**src/rtl/clk_en_gen.sv**
```systemverilog
// rtl/clk_en_gen.sv - multi-channel clock-enable generator with reset stretcher
module clk_en_gen #(
    parameter int NUM_CH   = 3,
    parameter int ACC_W    = 24,
    parameter int RST_HOLD = 10,
    parameter int CH_W     = (NUM_CH > 1) ? $clog2(NUM_CH) : 1
) (
    input  logic              clock_i,
    input  logic              reset_i,
    input  logic              cfg_we_i,
    input  logic [CH_W-1:0]   cfg_ch_i,
    input  logic              cfg_mode_i,
    input  logic              cfg_en_i,
    input  logic [ACC_W-1:0]  cfg_inc_i,
    output logic [NUM_CH-1:0] tick_o,
    output logic [NUM_CH-1:0] phase_o,
    output logic              rst_out_o
);

    logic [NUM_CH-1:0] mode_q, mode_d;
    logic [NUM_CH-1:0] en_q, en_d;
    logic [NUM_CH-1:0] tick_q, tick_d;
    logic [NUM_CH-1:0] phase_q, phase_d;
    logic [ACC_W-1:0]  inc_q [NUM_CH];
    logic [ACC_W-1:0]  inc_d [NUM_CH];
    logic [ACC_W-1:0]  acc_q [NUM_CH];
    logic [ACC_W-1:0]  acc_d [NUM_CH];

    logic [7:0] hold_q, hold_d;
    logic       rst_out_q, rst_out_d;

    logic [ACC_W-1:0] deff_v;
    logic [ACC_W:0]   sum_v;

    always_comb begin
        mode_d  = mode_q;
        en_d    = en_q;
        tick_d  = tick_q;
        phase_d = phase_q;
        deff_v  = '0;
        sum_v   = '0;
        for (int i = 0; i < NUM_CH; i++) begin
            inc_d[i] = inc_q[i];
            acc_d[i] = acc_q[i];
            // An out-of-range cfg_ch never matches any channel, so the write is dropped.
            if (cfg_we_i && (cfg_ch_i == CH_W'(i))) begin
                mode_d[i]  = cfg_mode_i;
                en_d[i]    = cfg_en_i;
                inc_d[i]   = cfg_inc_i;
                acc_d[i]   = '0;
                tick_d[i]  = 1'b0;
                phase_d[i] = 1'b0;
            end else if (!en_q[i]) begin
                acc_d[i]  = '0;
                tick_d[i] = 1'b0;
            end else if (!mode_q[i]) begin
                deff_v = (inc_q[i] == '0) ? ACC_W'(1) : inc_q[i];
                if (acc_q[i] >= deff_v - ACC_W'(1)) begin
                    acc_d[i]   = '0;
                    tick_d[i]  = 1'b1;
                    phase_d[i] = ~phase_q[i];
                end else begin
                    acc_d[i]  = acc_q[i] + ACC_W'(1);
                    tick_d[i] = 1'b0;
                end
            end else begin
                sum_v      = {1'b0, acc_q[i]} + {1'b0, inc_q[i]};
                acc_d[i]   = sum_v[ACC_W-1:0];
                tick_d[i]  = sum_v[ACC_W];
                phase_d[i] = phase_q[i] ^ sum_v[ACC_W];
            end
        end
    end

    // Stretcher counts down after reset falls; rst_out drops on the edge that finds it at zero.
    always_comb begin
        hold_d    = hold_q;
        rst_out_d = rst_out_q;
        if (hold_q != 8'd0) begin
            hold_d    = hold_q - 8'd1;
            rst_out_d = 1'b1;
        end else begin
            rst_out_d = 1'b0;
        end
    end

    always_ff @(posedge clock_i) begin
        if (reset_i) begin
            mode_q    <= '0;
            en_q      <= '0;
            tick_q    <= '0;
            phase_q   <= '0;
            hold_q    <= 8'(RST_HOLD);
            rst_out_q <= 1'b1;
            for (int i = 0; i < NUM_CH; i++) begin
                inc_q[i] <= '0;
                acc_q[i] <= '0;
            end
        end else begin
            mode_q    <= mode_d;
            en_q      <= en_d;
            tick_q    <= tick_d;
            phase_q   <= phase_d;
            hold_q    <= hold_d;
            rst_out_q <= rst_out_d;
            for (int i = 0; i < NUM_CH; i++) begin
                inc_q[i] <= inc_d[i];
                acc_q[i] <= acc_d[i];
            end
        end
    end

    assign tick_o    = tick_q;
    assign phase_o   = phase_q;
    assign rst_out_o = rst_out_q;

endmodule

```
**config.mk**
```make
export PLATFORM = ihp-sg13g2
export DESIGN_NAME = clk_en_gen
export DESIGN_NICKNAME = d
export VERILOG_FILES = /design/src/rtl/clk_en_gen.sv
export SDC_FILE = /design/constraint.sdc
export NUM_CORES = 1
export LEC_CHECK = 0
export BUFFER_PORTS_ARGS = -buffer_cell sg13g2_buf_4
export CAP_MARGIN = 20
export CORE_MARGIN = 24
export CORE_UTILIZATION = 45
export DETAILED_ROUTE_END_ITERATION = 16
export PLACE_DENSITY = 0.66
export SLEW_MARGIN = 15
export SYNTH_ARGS = -nofsm -noshare
export SYNTH_HDL_FRONTEND = slang
export SYNTH_SLANG_ARGS = --single-unit
export TNS_END_PERCENT = 100
```
**constraint.sdc**
```tcl
create_clock -name clock_i -period 4.1 [get_ports clock_i]
set_input_delay 0.82 -clock clock_i [delete_from_list [all_inputs] [get_ports clock_i]]
set_output_delay 0.82 -clock clock_i [all_outputs]
set_load 0.01 [all_outputs]
```
==> results of run 1 <==
## per-stage QoR
step | worst slack [ns] | hold slack, ns
floorplan | 1.78 | 0.262
global placement | 1.14 | 0.277
detailed placement | 1.02 | 0.294
CTS | 0.991 | 0.302
global route | 0.640 | 0.325
finish | 0.941 | 0.298
## worst paths after layout
path                startpoint      endpoint  depth (start not counted)
hold / removal       hold_q[0]     hold_q[0]                          1
setup reg to reg  inc_q[0][24]  acc_q[0][25]                         15
hold reg to reg      hold_q[0]     hold_q[0]                          1
setup / recovery  inc_q[0][24]  acc_q[0][25]                         15
## worst max-delay path, cell delays in order, from the launching register on
cell and delay [ns]:
sg13g2_dfrbpq_1 0.24, sg13g2_nor4_1 0.31, sg13g2_nand4_1 0.33, sg13g2_nor2_1 0.35, sg13g2_nand3_1 0.22, sg13g2_o21ai_1 0.14, sg13g2_nor2b_1 0.15, sg13g2_o21ai_1 0.08
sg13g2_a221oi_1 0.16, sg13g2_nand2_1 0.08, sg13g2_o21ai_1 0.34, sg13g2_buf_1 0.23, sg13g2_buf_1 0.21, sg13g2_nor2_1 0.08, sg13g2_a21oi_1 0.07, sg13g2_nor2_1 0.04
## kinds of logic after synthesis
group,synth area share [%]
and+or+nand+nor,30.4
AOI/OAI and AO/OA,19.5
buffers and inverters,10.4
DFF,29.7
xor gates and xnor gates,8.57
muxes,1.40
other,0.0266
## state kept, by name, summed over array words and instances (netlist names)
| register | flops |
|---|---|
| acc_q | 72 |
| en_q | 3 |
| hold_q | 8 |
| inc_q | 72 |
| mode_q | 3 |
| phase_o | 3 |
| rst_out_o | 1 |
| tick_o | 3 |
## Yosys cell counts, types with 12 or more instances
library cell       n  area (sq um)
sg13g2_buf_2      56           508
sg13g2_nor4_1     15           163
sg13g2_and3_1     12           152
sg13g2_a221oi_1   57           827
sg13g2_o21ai_1   136          1230
sg13g2_nand4_1    23           250
sg13g2_nor2_1    230          1670
sg13g2_xnor2_1   125          1810
sg13g2_nand3b_1   15           191
sg13g2_buf_1     209          1520
sg13g2_a21o_1     24           305
sg13g2_mux2_1     21           381
sg13g2_dfrbpq_1  165          8080
sg13g2_and2_1     58           526
sg13g2_or2_1      50           454
sg13g2_xor2_1     36           523
sg13g2_nand2_1   317          2300
sg13g2_a22oi_1    71           770
sg13g2_and4_1     12           174
sg13g2_nor2b_1    47           426
sg13g2_nand2b_1   45           408
sg13g2_nor3_1     42           381
sg13g2_a21oi_1   239          2170
sg13g2_nand3_1    82           744
sg13g2_inv_1      91           495
sg13g2_buf_4      17           247
## metal layers
layer	GRT usage [%]	up-vias	share of wire [%]
Metal4	0.155	0	4.3
Metal5	0	-	0
Metal2	20.9	6588	52
Metal3	13.4	378	44
Metal1	-	7664	-
## final cells by class
| class | instances | area [sq um] | area share (%) |
|---|---|---|---|
| Sequential cell | 165 | 8080 | 27.6 |
| Tie cell | 165 | 1200 | 4.08 |
| Clock inverter | 5 | 27.2 | 0.0928 |
| Inverter | 91 | 495 | 1.69 |
| Multi-Input combinational cell | 1689 | 16300 | 55.7 |
| Clock buffer | 49 | 1500 | 5.13 |
| Timing Repair Buffer | 195 | 1680 | 5.74 |
## layout by cell type, fill, tap and decap left out, types with 11 or more instances in the layout
| master | count |
|---|---|
| sg13g2_a22oi_1 | 71 |
| sg13g2_or2_1 | 50 |
| sg13g2_nor2b_1 | 47 |
| sg13g2_mux2_1 | 21 |
| sg13g2_buf_8 | 33 |
| sg13g2_tiehi | 165 |
| sg13g2_or3_1 | 11 |
| sg13g2_xnor2_1 | 125 |
| sg13g2_and2_1 | 58 |
| sg13g2_a221oi_1 | 57 |
| sg13g2_buf_1 | 158 |
| sg13g2_o21ai_1 | 136 |
| sg13g2_dfrbpq_1 | 165 |
| sg13g2_a21oi_1 | 239 |
| sg13g2_nand4_1 | 23 |
| sg13g2_nand2_1 | 317 |
| sg13g2_buf_4 | 37 |
| sg13g2_and3_1 | 12 |
| sg13g2_nand2b_1 | 45 |
| sg13g2_buf_16 | 16 |
| sg13g2_a21o_1 | 24 |
| sg13g2_or4_1 | 11 |
| sg13g2_nor3_1 | 42 |
| sg13g2_and4_1 | 12 |
| sg13g2_nor2_1 | 230 |
| sg13g2_inv_1 | 96 |
| sg13g2_nand3b_1 | 15 |
| sg13g2_nand3_1 | 82 |
| sg13g2_xor2_1 | 36 |
| sg13g2_nor4_1 | 15 |
## power by group
part	switching, uW	internal, uW	total [uW]
combinational	305	194	499
sequential	25.6	2220	2240
clock	580	1160	1740
==> qor.txt, run 1 <==
number of nets with antenna violations after routing: 0
DR vias: 14,600
detailed-route DRC error count: 0
average via count per standard cell: 6.20
Die Area: 86,500 sq um
arrival time worst endpoint: 3.41 ns
total of flip-flops plus latches after synthesis: 165
status: finished with violations
H-tree Lvls: 5
worst max-slew margin expressed relative to the limit: 80.1%
instance area after placement: 27,800 sq um
nets: 2,387
CTS max path bufs: 3
ys flop type: sg13g2_dfrbpq_1
routed wire length on Metal4: 2.38 mm
Layout Area Growth over Synthesis: 7.57%
initial detailed-routing violation count: 929
post-CTS setup buffer count: 0
share of the clock period used by the worst path after layout: 77.0%
total congestion overflow after global routing: 0
initial antenna violation count: 0
number of max-fanout violations in the final report: 1
I/O pin cnt: 38
slew at the pin closest to its max-slew limit: 0.498 ns
final setup violation count: 0
worst reg2reg setup slack: 0.94 ns
count of different cell masters after synthesis: 35
number of hold-repair buffers added at the cts stage: 0
clock-pin slew on the worst setup and hold paths: 0.03 ns
Placer Congestion: 0.523
number of sinks handled by clock tree synthesis: 165
peak supply drop: 4470 uV
Clock Skew: 0.00915 ns
row cnt: 64
sequential-to-total area share from yosys stat: 29.7%
final max-slew violation count: 0
Hold Path Class: reg2reg
Crit Path Max Fanout: 8
overall routed net length: 55.9 mm
starting utilization of the core area: 45.8%
DP Wirelength: 44.6 mm
Fin Setup TNS: 0 ns
First-pass DRT Iterations: 6
time the worst path needs with I/O delays and setup: 3.16 ns
Worst Path Required: 4.36 ns
Cell Pwr Density: 153 nW/um^2
overall fraction of global-route tracks in use: 8.42%
nature of the critical path endpoint: flip-flop
via count of the first global-routing pass: 14,000
total core area: 59,500 sq um
quantity of I/O buffers inserted on ports: 37
cell area after layout: 29,300 sq um
maximum clock frequency: 317 MHz
TritonCTS clock tree: done
number of synthesis warnings: 3
type of the setup path with the least slack: reg2reg
pin count of the biggest net entering global routing: 17
Metal2 routed wirelength after detailed routing: 28.8 mm
utilization after layout: 49.3%
startpoint types: flip-flop
max-capacitance violation count: 0
global-route wire length before repair: 88.4 mm
Synth Cell Area: 27,300 sq um
layout filler cell count: 3,641
Avg Inst Size Synth: 12.2 sq um
leakage power summed over all cells: 1.99 uW
Die Width: 294 microns
number of failing hold endpoints at the final stage: 0
post-cts sizing count: 0
number of cells after detailed placement: 2,305
Final Power: 4490 uW
root buffer cell: sg13g2_buf_8
number of well-tap cells placed: 0
filler-free cell count of the finished design: 2,359
clock latency at the later pin of the worst-skew pair: 0.38 ns
total CTS buffers: 49
unrepaired setup endpoints after global routing: false
synthesized instance count: 2,231
average routed wire per standard cell: 23.7 microns
failing checks: max-fanout violations
total length of routed Metal3 wires: 24.7 mm
Die Y: 294 microns
number of diodes added for antenna fixing: 0
fraction of layout cells with a size suffix above 1: 4.07%
(Power assumes the default switching activity.)
==> run 2, diff against run 1 <==
PLACE_DENSITY = 0.68   (was 0.66)
clock period = 2.8 ns   (was 4.1 ns; I/O delays follow)
==> run 2 against run 1 <==
The flow still finishes with violations (max-fanout violations). Critical endpoint is now acc_q[0][70]. Clock skew about the same. Largest cell class unchanged. Non-clock buffer count rose by 54. Clock-buffer cell count unchanged. Highest routed layer is now Metal5. Critical path type unchanged.
==> qor.txt, run 2 (synthesis gave the netlist of run 1 again) <==
number of max-fanout violations in the final report: 1 (unchanged)
Placer Congestion: 0.519 (was 0.523)
H-tree Lvls: 5 (unchanged)
Die Y: 294 microns (unchanged)
global-route wire length before repair: 90.4 mm (was 88.4 mm)
hold path startpoint: hold_q[7] (was hold_q[0])
detailed-route DRC error count: 0 (unchanged)
reported net switching power: 1340 uW (was 911 uW)
TritonCTS clock tree: done (unchanged)
max-capacitance violation count: 0 (unchanged)
switching portion of total power: 20.3% (about the same)
I/O pin cnt: 38 (unchanged)
startpoint types: flip-flop (unchanged)
status: finished with violations (unchanged)
maximum clock frequency: 383 MHz (was 317 MHz)
type of the setup path with the least slack: reg2reg (unchanged)
Die Area: 86,500 sq um (unchanged)
CTS max path bufs: 3 (unchanged)
Register-to-Register Path Depth: 16 (was 15)
arrival time worst endpoint: 2.88 ns (was 3.41 ns)
number of nets with antenna violations after routing: 0 (unchanged)
hold-critical path depth: 2 (was 1)
First-pass DRT Iterations: 5 (was 6)
number of diodes added for antenna fixing: 0 (unchanged)
via count of the first global-routing pass: 14,300 (was 14,000)
pin count of the biggest net entering global routing: 17 (unchanged)
overall fraction of global-route tracks in use: 8.59% (was 8.42%)
Die Width: 294 microns (unchanged)
terminating pin of the worst hold path: hold_q[7] (was hold_q[0])
layout filler cell count: 3,629 (was 3,641)
total congestion overflow after global routing: 0 (unchanged)
row cnt: 64 (unchanged)
number of failing hold endpoints at the final stage: 0 (unchanged)
number of sinks handled by clock tree synthesis: 165 (unchanged)
Clock Skew: 0.00960 ns (was 0.00915 ns)
clock-pin slew on the worst setup and hold paths: 0.03 ns (about the same)
root buffer cell: sg13g2_buf_8 (unchanged)
portion of total power attributed to sequential cells: 49.7% (was 50.0%)
worst reg2reg setup slack: 0.19 ns (was 0.94 ns)
time the worst path needs with I/O delays and setup: 2.61 ns (was 3.16 ns)
average via count per standard cell: 6.23 (was 6.20)
final setup violation count: 0 (unchanged)
total CTS buffers: 49 (unchanged)
biggest registers after layout: acc_q (72), inc_q (72), hold_q (8) (unchanged)
overall routed net length: 56.5 mm (was 55.9 mm)
starting utilization of the core area: 45.8% (unchanged)
share of total power in combinational logic: 11.7% (was 11.1%)
number of hold-repair buffers added at the cts stage: 0 (unchanged)
worst max-slew margin expressed relative to the limit: 83.6% (was 80.1%)
Crit Path Max Fanout: 5 (was 8)
Internal: 5250 uW (was 3570 uW)
final max-slew violation count: 0 (unchanged)
failing checks: max-fanout violations (unchanged)
total length of routed Metal3 wires: 23.8 mm (was 24.7 mm)
share of the clock period used by the worst path after layout: 93.2% (was 77.0%)
top routing layer in use: Metal5 (was Metal4)
Cell Pwr Density: 221 nW/um^2 (was 153 nW/um^2)
average routed wire per standard cell: 23.4 microns (was 23.7 microns)
quantity of I/O buffers inserted on ports: 37 (unchanged)
fraction of layout cells with a size suffix above 1: 4.60% (was 4.07%)
nets: 2,441 (was 2,387)
leakage power summed over all cells: 1.96 uW (was 1.99 uW)
Layout Area Growth over Synthesis: 9.27% (was 7.57%)
nature of the critical path endpoint: flip-flop (unchanged)
most common cell after layout, fill and taps aside: sg13g2_nand2_1 (unchanged)
Reg2Reg Capture Point: acc_q[0][70] (was acc_q[0][25])
launching point of the worst reg2reg path: inc_q[0][54] (was inc_q[0][24])
number of well-tap cells placed: 0 (unchanged)
Clock power frac: 38.6% (was 38.9%)
clock latency at the later pin of the worst-skew pair: 0.38 ns (about the same)
setup slack at placement: 0.0308 ns (was 1.02 ns)
slew at the pin closest to its max-slew limit: 0.412 ns (was 0.498 ns)
total core area: 59,500 sq um (unchanged)
Hold Path Class: reg2reg (unchanged)
Metal2 routed wirelength after detailed routing: 30.4 mm (was 28.8 mm)
initial detailed-routing violation count: 1,136 (was 929)
slack of the critical path: 0.190 ns (was 0.941 ns)
peak supply drop: 6730 uV (was 4470 uV)
highest-count cells in the layout ignoring fill and taps: 317 x sg13g2_nand2_1, 239 x sg13g2_a21oi_1, 228 x sg13g2_nor2_1 (was 317 x sg13g2_nand2_1, 239 x sg13g2_a21oi_1, 230 x sg13g2_nor2_1)
DP Wirelength: 44.9 mm (was 44.6 mm)
routed wire length on Metal4: 2.32 mm (was 2.38 mm)
initial antenna violation count: 0 (unchanged)
DR vias: 15,000 (was 14,600)
Worst Path Required: 3.07 ns (was 4.36 ns)
Final Power: 6600 uW (was 4490 uW)
==> run 2: cell types whose count changed in the layout (fill, tap and decap cells not counted), sizes merged <==
cell	delta
buf	+54
==> run 2: per-stage QoR <==
step                hold slack [ns]  util [%]  cells  instance area [sq um]  setup TNS, ns
floorplan                     0.262         -   2395                  28400              0
global placement              0.275      47.3   2345                  28100              0
detailed placement            0.278      47.3   2345                  28100              0
CTS                           0.289      49.8   2399                  29600              0
global route                  0.311      50.1   2413                  29800       -0.00194
finish                        0.287      50.1   2413                  29800              0
==> run 2: layout make-up <==
type,count,area (sq um),area share [%]
clock buffer,49,1500,5.05
clock inverter,5,27.2,0.0914
inverter,91,495,1.66
multi-input combinational,1689,16400,54.9
sequential,165,8080,27.1
tie,165,1200,4.02
timing repair buffer,249,2110,7.10
==> run 2: how the worst max path moves through the flow <==
stage | startpoint | to | slack [ns] | cells past startpoint
2_1_floorplan | acc_q[0][49] | acc_q[0][68] | 0.48 | 20
4_1_cts | inc_q[0][71] | acc_q[0][54] | 0.03 | 14
3_3_place_gp | inc_q[0][60] | acc_q[0][54] | 0.14 | 15
5_1_grt | inc_q[0][54] | acc_q[0][70] | -0.002 | 16
3_5_place_dp | inc_q[0][71] | acc_q[0][68] | 0.03 | 13
6_report | inc_q[0][54] | acc_q[0][70] | 0.19 | 16
==> run 2: power by group through the flow <==
stage	logic (uW)	registers, uW	clock network (uW)
after floorplan	611	3280	0
after global placement	727	3310	0
after detailed placement	742	3310	0
after CTS	747	3280	2570
after global routing	854	3280	2680
final	769	3280	2550
==> run 2: what timing repair did <==
| item | CTS | global route |
|---|---|---|
| endpoints found under the hold margin | 0 | 0 |
| setup buffers | 0 | 14 |
| endpoints found under the setup margin | 0 | 28 |
| gates resized for setup | 0 | 7 |
==> run 2: critical path: stages, from the launching register on <==
cell and delay [ns]:
sg13g2_dfrbpq_1 0.22, sg13g2_nor4_2 0.22, sg13g2_buf_1 0.15, sg13g2_nand4_1 0.15
sg13g2_a21oi_2 0.15, sg13g2_buf_1 0.11, sg13g2_nand2_1 0.08, sg13g2_a221oi_1 0.21
sg13g2_a221oi_1 0.12, sg13g2_o21ai_1 0.16, sg13g2_or4_1 0.13, sg13g2_nand3_1 0.11
sg13g2_buf_1 0.11, sg13g2_a221oi_1 0.21, sg13g2_nor2b_1 0.15, sg13g2_a22oi_1 0.08
sg13g2_a21o_1 0.13
==> run 2: routing by layer <==
metal / track usage, % / up-vias
Metal3: 13.1 / 473
Metal5: 0 / -
Metal4: 0.0648 / 2
Metal1: - / 7775
Metal2: 22.1 / 6773
==> run 3, diff against run 2 <==
REMOVE_ABC_BUFFERS = 1   (was unset)
==> run 3 against run 2 <==
The run still ends with max-fanout violations unresolved. Combinational power increased by 2%. Register-to-register slack hardly changed. Power grew 0.19%. Worst setup slack improved by 0.0058 ns. Critical path depth stayed put. Sequential cell count unchanged. First-iteration DRC count shrank 11%. Non-clock buffer count rose by 3. Wire length up 0.10%. Sequential power about the same. Core utilization up 0.11 points. Via count is 0.13% lower. Highest routed layer unchanged.
==> qor.txt, run 3 (synthesis gave the netlist of run 1 again) <==
Placer Congestion: 0.471 (was 0.519)
final max-slew violation count: 0 (unchanged)
CTS max path bufs: 3 (unchanged)
average via count per standard cell: 6.21 (was 6.23)
buffers and inverters on the worst path: 3 (unchanged)
max-capacitance violation count: 0 (unchanged)
average routed wire per standard cell: 23.4 microns (about the same)
cells along the critical path: nor3_1, nand4_1, buf_2, nor4_2, buf_1, o21ai_1, a22oi_1, or2_1, or2_1, or4_1, nand3_1, buf_2, a221oi_1, nor2b_1, a221oi_1, a21o_1 (was nor4_2, buf_1, nand4_1, a21oi_2, buf_1, nand2_1, a221oi_1, a221oi_1, o21ai_1, or4_1, nand3_1, buf_1, a221oi_1, nor2b_1, a22oi_1, a21o_1)
leakage power summed over all cells: 1.96 uW (about the same)
Crit Path Max Fanout: 8 (was 5)
number of nets with antenna violations after routing: 0 (unchanged)
final setup violation count: 0 (unchanged)
fraction of layout cells with a size suffix above 1: 5.01% (was 4.60%)
Fin Setup TNS: 0 ns (unchanged)
via count of the first global-routing pass: 14,600 (was 14,300)
row cnt: 64 (unchanged)
number of sinks handled by clock tree synthesis: 165 (unchanged)
maximum clock frequency: 384 MHz (was 383 MHz)
cell area after layout: 29,900 sq um (was 29,800 sq um)
initial detailed-routing violation count: 1,009 (was 1,136)
root buffer cell: sg13g2_buf_8 (unchanged)
number of diodes added for antenna fixing: 0 (unchanged)
number of max-fanout violations in the final report: 1 (unchanged)
failing checks: max-fanout violations (unchanged)
filler-free cell count of the finished design: 2,416 (was 2,413)
cell with the largest stage delay on the worst path: sg13g2_dfrbpq_1 (unchanged)
quantity of I/O buffers inserted on ports: 37 (unchanged)
utilization after layout: 50.2% (was 50.1%)
Layout Area Growth over Synthesis: 9.51% (was 9.27%)
DP Wirelength: 45.1 mm (was 44.9 mm)
layout filler cell count: 3,615 (was 3,629)
Clock Skew: 0.00971 ns (was 0.00960 ns)
slew at the pin closest to its max-slew limit: 0.415 ns (was 0.412 ns)
Die Area: 86,500 sq um (unchanged)
time the worst path needs with I/O delays and setup: 2.60 ns (was 2.61 ns)
startpoint types: flip-flop (unchanged)
TritonCTS clock tree: done (unchanged)
biggest registers after layout: acc_q (72), inc_q (72), hold_q (8) (unchanged)
Die Y: 294 microns (unchanged)
clock-pin slew on the worst setup and hold paths: 0.03 ns (about the same)
First-pass DRT Iterations: 5 (unchanged)
Hold Path Class: reg2reg (unchanged)
flip-flop and latch area: 8080 sq um (unchanged)
total core area: 59,500 sq um (unchanged)
total congestion overflow after global routing: 0 (unchanged)
instance area after placement: 28,100 sq um (about the same)
number of cells after detailed placement: 2,344 (was 2,345)
overall routed net length: 56.6 mm (was 56.5 mm)
arrival time worst endpoint: 2.86 ns (was 2.88 ns)
DR vias: 15,000 (about the same)
starting utilization of the core area: 45.8% (unchanged)
critical path's top delay family: simple AND/OR/NAND/NOR gates (was compound AO/OA/AOI/OAI gates)
nets: 2,444 (was 2,441)
pin count of the biggest net entering global routing: 17 (unchanged)
number of failing hold endpoints at the final stage: 0 (unchanged)
most common cell after layout, fill and taps aside: sg13g2_nand2_1 (unchanged)
worst max-slew margin expressed relative to the limit: 83.4% (was 83.6%)
overall fraction of global-route tracks in use: 8.61% (was 8.59%)
setup slack at placement: -0.0145 ns (was 0.0308 ns)
Worst Path Required: 3.06 ns (was 3.07 ns)
highest-count cells in the layout ignoring fill and taps: 317 x sg13g2_nand2_1, 238 x sg13g2_a21oi_1, 230 x sg13g2_nor2_1 (was 317 x sg13g2_nand2_1, 239 x sg13g2_a21oi_1, 228 x sg13g2_nor2_1)
detailed-route DRC error count: 0 (unchanged)
Die Width: 294 microns (unchanged)
I/O pin cnt: 38 (unchanged)
H-tree Lvls: 5 (unchanged)
global-route wire length before repair: 90.6 mm (was 90.4 mm)
slack of the critical path: 0.196 ns (was 0.190 ns)
number of well-tap cells placed: 0 (unchanged)
Cell Pwr Density: 221 nW/um^2 (about the same)
total CTS buffers: 49 (unchanged)
Crit path largest cell delay: 0.24 ns (was 0.22 ns)
total area of multi-input combinational cells: 16,400 sq um (about the same)
nature of the critical path endpoint: flip-flop (unchanged)
type of the setup path with the least slack: reg2reg (unchanged)
share of the clock period used by the worst path after layout: 93.0% (was 93.2%)
status: finished with violations (unchanged)
initial antenna violation count: 0 (unchanged)
clock latency at the later pin of the worst-skew pair: 0.38 ns (about the same)
peak supply drop: 7620 uV (was 6730 uV)
-- run 3: cell types whose count changed in the layout (fill, tap and decap cells not counted) --
cell	change
sg13g2_nor4_1	-3
sg13g2_a21oi_1	-1
sg13g2_a21oi_2	+1
sg13g2_buf_1	-5
sg13g2_nor2_1	+2
sg13g2_buf_2	+8
sg13g2_nor2_2	-2
sg13g2_nor4_2	+3
-- run 3: metal layers --
metal | track usage, % | routed length, microns
Metal2 | 21.2 | 29300
Metal3 | 13.6 | 24700
Metal4 | 0.464 | 2550
Metal5 | 0 | 58
-- run 3: path summary, 6_finish.rpt --
| path | cells past startpoint | slack, ns | start | end |
|---|---|---|---|---|
| worst max-delay path | 16 | 0.20 | inc_q[0][60] | acc_q[0][70] |
| worst min-delay path | 2 | 0.29 | hold_q[7] | hold_q[7] |
| worst max register to register | 16 | 0.20 | inc_q[0][60] | acc_q[0][70] |
| worst min register to register | 2 | 0.29 | hold_q[7] | hold_q[7] |
-- run 3: repair_timing --
item,4_1_cts,5_1_grt
pin swaps,1,10
setup buffers,0,18
gates resized for setup,1,9
hold buffers,0,0
setup endpoints to repair,9,62
-- run 3: stage by stage --
step                      power (uW)  hold slack (ns)
after floorplan                 3810            0.259
after global placement          4030            0.277
after detailed placement        4050            0.285
after CTS                       6610            0.293
after global routing            6840            0.312
final                           6610            0.290
-- run 3: worst register-to-register path, delay by kind of cell (launching register included) --
| kind | cells | stage delay (ns) |
|---|---|---|
| DFF | 1 | 0.24 |
| AOI/OAI and AO/OA | 5 | 0.57 |
| and+or+nand+nor | 8 | 1.19 |
| buffers and inverters | 3 | 0.50 |
-- run 3: layout make-up --
class	count	area share (%)
multi-input combinational	1689	54.9
clock inverter	5	0.0912
clock buffer	49	5.04
tie	165	4.01
sequential	165	27.1
timing repair buffer	252	7.20
inverter	91	1.66
-- run 3: power by group --
group          total [uW]  internal [uW]  switching, uW
combinational         784            313            471
sequential           3280           3250           32.7
clock                2550           1700            843
total                6610           5260           1350
